==> src/rtl/multi_digit_counter.sv <==
// Cascaded up/down digit counter with per-digit wrap limits, load clamping and chain carry/borrow pulses.
// Optional macro MULTI_DIGIT_COUNTER_STOP_EN: saturate at the chain ends instead of wrapping.
module multi_digit_counter #(
  parameter int unsigned DIGITS = 4,
  parameter int unsigned DW     = 4
) (
  input  logic                 clk,
  input  logic                 reset,
  input  logic                 en,
  input  logic                 load,
  input  logic                 tick,
  input  logic                 up,
  input  logic [DIGITS*DW-1:0] init_value,
  input  logic [DIGITS*DW-1:0] limit,
  output logic [DIGITS*DW-1:0] value,
  output logic                 carry,
  output logic                 borrow,
  output logic                 at_zero
);

  localparam int unsigned W = DIGITS * DW;

  logic [W-1:0]  step_value;
  logic [W-1:0]  load_value;
  logic          all_term;
  logic [DW-1:0] dig;
  logic [DW-1:0] lim;
  logic [DW-1:0] init_dig;
  logic          term;

  logic [W-1:0]  value_d;
  logic          carry_d;
  logic          borrow_d;

  // Ripple the step through the chain: a digit moves only while every lower digit is terminal.
  always_comb begin
    step_value = value;
    load_value = '0;
    all_term   = 1'b1;
    dig        = '0;
    lim        = '0;
    init_dig   = '0;
    term       = 1'b0;
    for (int i = 0; i < DIGITS; i++) begin
      dig      = value[i*DW +: DW];
      lim      = limit[i*DW +: DW];
      init_dig = init_value[i*DW +: DW];
      term     = up ? (dig >= lim) : (dig == '0);
      if (all_term) begin
        if (up) step_value[i*DW +: DW] = term ? '0 : dig + DW'(1);
        else    step_value[i*DW +: DW] = term ? lim : dig - DW'(1);
      end
      all_term = all_term & term;
      load_value[i*DW +: DW] = (init_dig < lim) ? init_dig : lim;
    end
  end

  // Next-state selection: load beats counting; all_term on a step means the whole chain wraps.
  always_comb begin
    value_d  = value;
    carry_d  = 1'b0;
    borrow_d = 1'b0;
    if (load) begin
      value_d = load_value;
    end else if (en && tick) begin
`ifdef MULTI_DIGIT_COUNTER_STOP_EN
      if (!all_term) value_d = step_value;
`else
      value_d  = step_value;
      carry_d  = up & all_term;
      borrow_d = ~up & all_term;
`endif
    end
  end

  always_ff @(posedge clk or posedge reset) begin
    if (reset) begin
      value   <= '0;
      carry   <= 1'b0;
      borrow  <= 1'b0;
      at_zero <= 1'b1;
    end else begin
      value   <= value_d;
      carry   <= carry_d;
      borrow  <= borrow_d;
      at_zero <= (value_d == '0);
    end
  end

endmodule

==> config.mk <==
export PLATFORM = asap7
export DESIGN_NAME = multi_digit_counter
export DESIGN_NICKNAME = d
export VERILOG_FILES = /design/src/rtl/multi_digit_counter.sv
export SDC_FILE = /design/constraint.sdc
export NUM_CORES = 1
export LEC_CHECK = 0
export BUFFER_PORTS_ARGS = -buffer_cell BUFx2_ASAP7_75t_R
export CAP_MARGIN = 20
export CORE_MARGIN = 1.2
export CORE_UTILIZATION = 40
export CORNER = TC
export DETAILED_ROUTE_END_ITERATION = 12
export GPL_TIMING_DRIVEN = 0
export SLEW_MARGIN = 30
export SYNTH_ARGS = -nofsm -noshare
export SYNTH_HDL_FRONTEND = slang
export SYNTH_SLANG_ARGS = --single-unit
export TNS_END_PERCENT = 100
==> constraint.sdc <==
# times in ps, capacitances in fF
create_clock -name clk -period 470 [get_ports clk]
set_clock_uncertainty 20 [all_clocks]
set_input_delay 47 -clock clk [delete_from_list [all_inputs] [get_ports clk]]
set_output_delay 47 -clock clk [all_outputs]
set_load 10 [all_outputs]
### Yosys cells after proc, flatten, opt, wreduce, memory -nomap -nowiden

Index checks and enable logic that the tools add are counted.

| storage, ports and cells | value |
|---|---|
| word-level logic and storage cells | 61 |
| register bits after elaboration | 19 |
| output and inout port bits | 19 |
| input port bits | 38 |

| cells by class | value |
|---|---|
| bitwise operators | 6 |
| $lt $le $gt $ge | 8 |
| mux-type cells | 29 |
| reduce and logical (&&, ||, !) cells | 6 |
| $add $sub $neg | 8 |

Operators by type and width:

| kind | number |
|---|---|
| $mux W4 | 19 |
| $mux W16 | 2 |
| $add A4 B1 Y4 const B | 4 |
| $ge A4 B4 Y1 | 4 |
| $logic_not A16 Y1 | 1 |
| $logic_not A4 Y1 | 4 |
| $lt A4 B4 Y1 | 4 |
| $sub A4 B1 Y4 const B | 4 |
| $mux W1 | 8 |
| $and A1 B1 Y1 | 5 |
| $logic_and A1 B1 Y1 | 1 |
| $not A1 Y1 | 1 |

### Longest topological paths before layout

Gate-level depths: netlist of run 1.

| logic depth | value |
|---|---|
| depth in word-level cells | 8 |
| gate-level depth with buffers | 11 |
| mapped depth without buffers | 8 |

### Least setup slack after synthesis of run 1

Ideal clock, no wire load.

| timing path | value |
|---|---|
| path type | register to register |
| from | reg value[3] |
| to | reg at_zero |
| period minus slack after synthesis | 458.4 ps |
| setup time | 22.0 ps |
| buffers on the path | 3 |
| stages on the path, launching flop included | 12 |
| required time | 428.0 ps |
| arrival time | 416.4 ps |
| path slack | 11.6 ps |
| path through | DFFASRHQNx1 > BUFx4f > INVx1 > AOI211x1 > AO21x1 > BUFx6f > OR3x1 > AO32x1 > BUFx6f > AOI221x1 > AND5x1 > AND5x2 |

| between the ends | value |
|---|---|
| elaborated cells on any way between the ends | 16 |
| classes of those cells | 2 x add/sub; 1 x order compare; 9 x mux; 2 x bitwise; 2 x reduce/logical |

RTL lines:

| item | RTL line | text |
|---|---|---|
| start, declared | 15 | `output logic [DIGITS*DW-1:0] value,` |
| start signal, assigned | 83 | `value <= value_d;` |
| $ge A4 B4 Y1 / $logic_not A4 Y1 (equally long branches) | 48 | `term = up ? (dig >= lim) : (dig == '0);` |
| $mux W1 * | 48 |  |
| $and A1 B1 Y1 * | 53 | `all_term = all_term & term;` |
| $mux W4 * | 49 | `if (all_term) begin` |
| $mux W16 * | 65 | `end else if (en && tick) begin` |
| $mux W16 * | 63 | `if (load) begin` |
| via value_d[11] | 31 | `logic [W-1:0] value_d;` |
| $logic_not A16 Y1 * | 86 | `at_zero <= (value_d == '0);` |
| end signal, assigned | 86 |  |
| end, declared | 18 | `output logic at_zero` |

The timed path passes the listed nets; every way through them passes the cells marked *.

### Worst setup path after layout of run 1

| timing path | value |
|---|---|
| from | reg value[4] |
| to | reg at_zero |

Same word-level chain as after synthesis.

==> reports/results.txt, run 1 <==
Status -> completed
Routability cong. -> 0.551
# fillers -> 556
Register area share after synthesis -> 0.180
Syn Std Cell Area -> 40.0 um2
ANT nets after route -> 0
Crit-path max FO -> 8
Actual slew at the worst max-slew pin -> 181 ps
Drt pass-1 iters -> 4
Largest net degree at the start of global routing -> 20
Clk pin slew, worst setup/hold paths -> 35 ps
Post-CTS Setup Bufs -> 0
Worst setup SP type -> flop
IO Port Bufs -> 54
Max cap viols -> 0
Max Slew Vio Count -> 0
Initial Util -> 0.414
TritonCTS Sinks -> 19
Setup violators final -> 0
Iter 0 DRT Violations -> 109
Commonest non-fill, non-tap cell in the layout -> BUFx2
DRT M2 WL -> 384 um
FP Rows -> 36
Htree depth -> 1
Resized Gates After CTS -> 0
Total wire length -> 970 um
Crit path required time -> 481 ps
M4 Wirelength -> 79 um
CP arrival -> 476 ps
RSZ-0062 raised after global routing -> no
Ys Warns -> 1
DP Wirelength -> 761 um
Ports -> 57
Asr flop ratio synth -> 1.00
Core area -> 96.6 um2
Dominant synthesized flop cell -> DFFASRHQNx1
PnR worst setup slack -> 5.51 ps
Multi-input gate area -> 27.4 um2
Drt via density -> 6.91
Area grow syn2layout -> 17.8%
Hold Vio Cnt, Final -> 0
Wire length on M3 -> 477 um
Final Core Density -> 0.487
Dpl ws -> 12.6 ps
Overall Global Routing Usage -> 0.0759
Final worst-path cycle share -> 0.988
Yosys cell types -> 46
CTS Root Cell -> BUFx2
Relative slew slack -> 0.436
Vias in the first global route -> 3,265
Share of the synthesized area in the top cell type -> 0.180
GRT overflow -> 0
Mean Syn Cell Area -> 0.112 um2
First-pass GRT wire length -> 1520 um
# hold bufs at CTS -> 0
Syn Inst Count -> 358
Pwr Density -> 5010 nW/um2
Minimum clock period -> 464 ps
Main area contributors after synthesis -> DFFASRHQNx1 (18%), AO21x1 (6.6%), INVx1 (6.2%), AND2x2 (5.7%), OR3x1 (5.5%)
Register area -> 7.20 um2
Vias post-DR -> 3,494
CTS tree -> done
CTS Buf Count -> 3
Number of synthesized register bits -> 19
Die height -> 12.4 um
Maximum clock insertion buffer count -> 2
Layout cell share with drive strength beyond 1 -> 0.408
Max Clock Freq -> 2.15 GHz
DIE WIDTH -> 12.4 um
Hold Path Class -> in -> reg
Worst setup EP type -> flop
Routed length per instance -> 1.92 um
Area leader, netlist -> DFFASRHQNx1
Worst Path Class, Setup -> reg -> reg
Setup_tns -> 0 ps
Worst VDD drop -> 1.19 mV
Ant. Diodes -> 0
Worst skew pair latency -> 47 ps
Die area -> 154 um2
Commonest cells after routing, fill and taps aside -> BUFx2 (67), INVx1 (57), AO21x1 (30)
Final net count -> 473
Leakage -> 0.0335 uW
# DRC -> 0
-- layout make-up --
type	count	share of cell area
repair buffers	54	0.0836
inverters	58	0.0542
well taps	72	0.0446
plain buffers	27	0.0588
clock buffers	4	0.00619
tie cells	19	0.0177
multi-input cells	253	0.582
flip-flops and latches	19	0.153
-- report_power, final --
part           internal (uW)  leakage (uW)  switching, uW
Combinational           70.5        0.0300           90.9
Clock                   8.71      0.000273           16.1
Sequential              44.6       0.00327           4.87
-- kinds of logic (layout without fill, tap and decap cells) --
family	after synthesis	count (layout)	share of synthesized area
compound gates	105	105	0.309
xor+xnor	13	13	0.0533
fa+ha+maj	2	2	0.00657
buf+inv	85	143	0.133
flops	19	19	0.180
other cells	1	19	0.00109
simple gates	133	133	0.317
-- critical path, cell delays in order, from the launching register on --
cell         delay [ps]
DFFASRHQNx1          90
OA211x2              54
OR5x1                51
AO21x1               43
OR3x1                35
AO32x1               34
BUFx6f               19
AOI221x1             14
AND5x1               45
AND5x2               41
-- stage by stage --
| stage | area (um2) | instances | hold slack (ps) | power (uW) |
|---|---|---|---|---|
| after floorplan | 40.8 | 376 | 44.4 | 185 |
| after global placement | 46.8 | 502 | 71.1 | 211 |
| after detailed placement | 46.8 | 502 | 70.9 | 212 |
| after CTS | 47.1 | 506 | 11.6 | 236 |
| after global routing | 47.1 | 506 | 11.9 | 244 |
| final | 47.1 | 506 | 13.1 | 236 |
-- synth_stat cells (3+ instances only) --
cell type and count:
AO21x1 30, AOI21x1 6, OA211x2 17, OR5x1 4
OR4x1 7, OA21x2 21, AND3x1 18, OR3x1 25
DFFASRHQNx1 19, NOR3x1 3, AOI221x1 3, INVx1 57
XOR2x2 3, AND2x2 26, AO32x1 4, AO221x1 4
AOI211x1 4, BUFx3 8, XNOR2x2 7, NAND2x1 19
BUFx2 9, AND5x1 5, XNOR2x1 3, BUFx6f 5
OAI21x1 6, AND4x1 3, NOR2x1 15
-- layer usage --
layer / vias to the layer above / track usage / share of wire
M3: 191 / 0.160 / 0.49
M6: 0 / 0 / 0
M4: 28 / 0.0223 / 0.081
M5: 0 / 0.0151 / 0.030
M7: - / 0 / 0
M1: 1381 / - / -
M2: 1894 / 0.170 / 0.40
-- sequential cells by signal, indices dropped and copies added (netlist names) --
register and cells:
borrow 1, value 16, carry 1, at_zero 1
-- final timing paths --
check / startpoint / slack, ps / endpoint / cells past startpoint
hold / removal: init_value[7] / 13 / value[7]$_DFF_PP0_ / 4
setup reg to reg: value[4]$_DFF_PP0_ / 6 / at_zero$_DFF_PP1_ / 9
min in group asynchronous: reset / 19 / carry$_DFF_PP0_ / 2
max in group asynchronous: reset / 339 / at_zero$_DFF_PP1_ / 2
hold reg to reg: value[15]$_DFF_PP0_ / 74 / borrow$_DFF_PP0_ / 2
setup / recovery: value[4]$_DFF_PP0_ / 6 / at_zero$_DFF_PP1_ / 9
Note: power is estimated with default switching activity, not from simulation.
==> inputs of run 2 (changes only) <==
--- a/config.mk
+++ b/config.mk
@@ -12,6 +12,9 @@
 export CORNER = TC
 export DETAILED_ROUTE_END_ITERATION = 12
 export GPL_TIMING_DRIVEN = 0
+export PLACE_DENSITY = 0.67
+export SETUP_SLACK_MARGIN = 30.0
+export SKIP_CTS_REPAIR_TIMING = 1
 export SLEW_MARGIN = 30
 export SYNTH_ARGS = -nofsm -noshare
 export SYNTH_HDL_FRONTEND = slang
==> run 2 against run 1 <==
Net effect: clock power about the same; hold slack worse by 1.4 ps; sequential cell count unchanged; sequential power down 2%; register-to-register slack better by 33 ps; maximum frequency up 7.8%; via count up 3.1%; largest cell class unchanged; largest power group unchanged.
==> reports/results.txt, run 2 (same netlist as run 1, synthesis figures left out) <==
Die height -> 12.4 um (unchanged)
Worst VDD drop -> 1.66 mV (+39%)
Overall Global Routing Usage -> 0.0743 (-0.00166)
CTS Root Cell -> BUFx2
Status -> completed
Hold Crit Depth -> 4 (unchanged)
Drt via density -> 6.88 (-0.40%)
DP Wirelength -> 748 um (-1.7%)
Wire length on M3 -> 478 um (+0.21%)
Max cap viols -> 0 (unchanged)
# DRC -> 0 (unchanged)
Dpl cell area -> 46.8 um2 (about the same)
Max FFs per register -> 16 (unchanged)
Hold Vio Cnt, Final -> 0 (unchanged)
Maximum clock insertion buffer count -> 2 (unchanged)
Post-route cell area -> 48.9 um2 (+3.8%)
Htree depth -> 1 (unchanged)
Ports -> 57 (unchanged)
FP Rows -> 36 (unchanged)
GR Layer Usage M2 -> 0.172 (+0.00186)
Max Slew Vio Count -> 0 (unchanged)
First-pass GRT wire length -> 1500 um (-1.2%)
Pwr Density -> 5040 nW/um2 (+0.63%)
Reg2reg setup slack -> 39 ps (+33 ps)
Vias post-DR -> 3,604 (+3.1%)
Worst skew pair latency -> 48 ps (about the same)
RSZ-0062 raised after global routing -> no
TritonCTS Sinks -> 19 (unchanged)
IO Port Bufs -> 54 (unchanged)
Worst Path Class, Setup -> reg -> reg
Vias in the first global route -> 3,183 (-2.5%)
Iter 0 DRT Violations -> 119 (+9.2%)
CP arrival -> 441 ps (-35 ps)
Clk pin slew, worst setup/hold paths -> 37 ps (+2 ps)
Hold Startpoint -> init_value[7]
Worst setup EP type -> flop
Actual slew at the worst max-slew pin -> 171 ps (-9.15 ps)
CP Cell Sequence -> BUFx6f -> OA211x2 -> OR5x1 -> AO21x1 -> BUFx3 -> OR3x1 -> NAND2x1 -> AO31x2 -> AND5x1 -> AND5x2
Routed length per instance -> 1.84 um (-4.0%)
Die area -> 154 um2 (unchanged)
Most flop-heavy register -> value
Crit-path max FO -> 6 (-2)
Crit path required time -> 480 ps (about the same)
Ant. Diodes -> 0 (unchanged)
Max Clock Freq -> 2.32 GHz (+7.8%)
Setup violators final -> 0 (unchanged)
M4 Wirelength -> 84 um (+6.3%)
R2r endpoint -> at_zero$_DFF_PP1_
Routability cong. -> 0.571 (+3.5%)
Final net count -> 491 (+3.8%)
CP max-delay cell -> DFFASRHQNx1
ANT nets after route -> 0 (unchanged)
Peak-usage layer in the global routing report -> M2
GRT overflow -> 0 (unchanged)
Worst r2r src -> value[8]$_DFF_PP0_
Worst setup SP type -> flop
# fillers -> 589 (+5.9%)
Commonest cells after routing, fill and taps aside -> BUFx2 (65), INVx1 (56), AO21x1 (29)
CTS tree -> done
Largest net degree at the start of global routing -> 20 (unchanged)
Initial Util -> 0.414 (unchanged)
M4 usage -> 0.0183 (-0.00393)
DIE WIDTH -> 12.4 um (unchanged)
Max incr delay on CP -> 67 ps (-23 ps)
Minimum clock period -> 431 ps (-33.5 ps)
Commonest non-fill, non-tap cell in the layout -> BUFx2
Setup_tns -> 0 ps (unchanged)
Drt pass-1 iters -> 3 (-1)
Leakage -> 0.0361 uW (+7.8%)
Worst r2r path cells -> 10 (+1)
Area grow syn2layout -> 22.3%
Hold Path Class -> in -> reg
GR Util M3 -> 0.156 (-0.00442)
Total wire length -> 964 um (-0.62%)
CTS Buf Count -> 3 (unchanged)
DRT M2 WL -> 373 um (-2.9%)
Min-Delay Endpoint -> value[7]$_DFF_PP0_
Core area -> 96.6 um2 (unchanged)
Layout cell share with drive strength beyond 1 -> 0.436 (+0.0280)
Relative slew slack -> 0.464 (+0.0286)
Final worst-path cycle share -> 0.917 (-0.0713)
## run 2: cell types whose count changed in the layout (fill, tap and decap cells not counted)
cell and delta:
BUFx6f +3, BUFx3 +18, INVx1 -1, INVx2 +1, BUFx2 -2, AO21x2 +1
AO21x1 -1, BUFx4f -1
## run 2: power breakdown
group / switching [uW] / internal [uW] / leakage (uW)
clock network: 15.9 / 8.71 / 0.000273
logic: 94.2 / 78.8 / 0.0326
registers: 3.97 / 44.6 / 0.00327
total: 114 / 132 / 0.0361
## run 2: final cells by class
| cell class | instances | area, um2 | share of cell area |
|---|---|---|---|
| clock buffer | 4 | 0.292 | 0.00597 |
| sequential | 19 | 7.20 | 0.147 |
| tap | 72 | 2.10 | 0.0430 |
| multi-input combinational | 253 | 27.4 | 0.561 |
| tie | 19 | 0.831 | 0.0170 |
| timing repair buffer | 72 | 5.51 | 0.113 |
| inverter | 58 | 2.57 | 0.0525 |
| buffer | 27 | 2.95 | 0.0603 |
## run 2: per-stage QoR
step / setup slack, ps / hold slack [ps] / util / instances / power (uW)
2_1_floorplan: 38.6 / 44.4 / - / 376 / 185
3_3_place_gp: 12.5 / 71.0 / 0.485 / 502 / 211
6_report: 39.0 / 11.7 / 0.506 / 524 / 246
3_5_place_dp: 11.3 / 71.2 / 0.485 / 502 / 212
5_1_grt: 30.5 / 11.8 / 0.506 / 524 / 254
4_1_cts: 5.80 / 11.9 / 0.488 / 506 / 236
## run 2: critical path: cells and delay by family, from the launching register on
family | cells | cell delay (ps)
buffers and inverters | 2 | 48
AO/OA/AOI/OAI | 3 | 85
flip-flops | 1 | 67
AND/OR/NAND/NOR | 5 | 190
## run 2: per-layer routing
metal / up-vias / share of wire
M7: - / 0
M6: 0 / 0
M3: 231 / 0.50
M4: 27 / 0.087
M1: 1417 / -
M2: 1929 / 0.39
M5: 0 / 0.028
## run 2: how the worst max path moves through the flow
| stage | startpoint | to | slack (ps) | cells past startpoint |
|---|---|---|---|---|
| after detailed placement | value[4]$_DFF_PP0_ | at_zero$_DFF_PP1_ | 11 | 9 |
| after global placement | value[4]$_DFF_PP0_ | at_zero$_DFF_PP1_ | 12 | 9 |
| after CTS | value[4]$_DFF_PP0_ | at_zero$_DFF_PP1_ | 6 | 9 |
| after global routing | value[8]$_DFF_PP0_ | at_zero$_DFF_PP1_ | 30 | 10 |
| after floorplan | value[4]$_DFF_PP0_ | at_zero$_DFF_PP1_ | 39 | 9 |
| final | value[8]$_DFF_PP0_ | at_zero$_DFF_PP1_ | 39 | 10 |
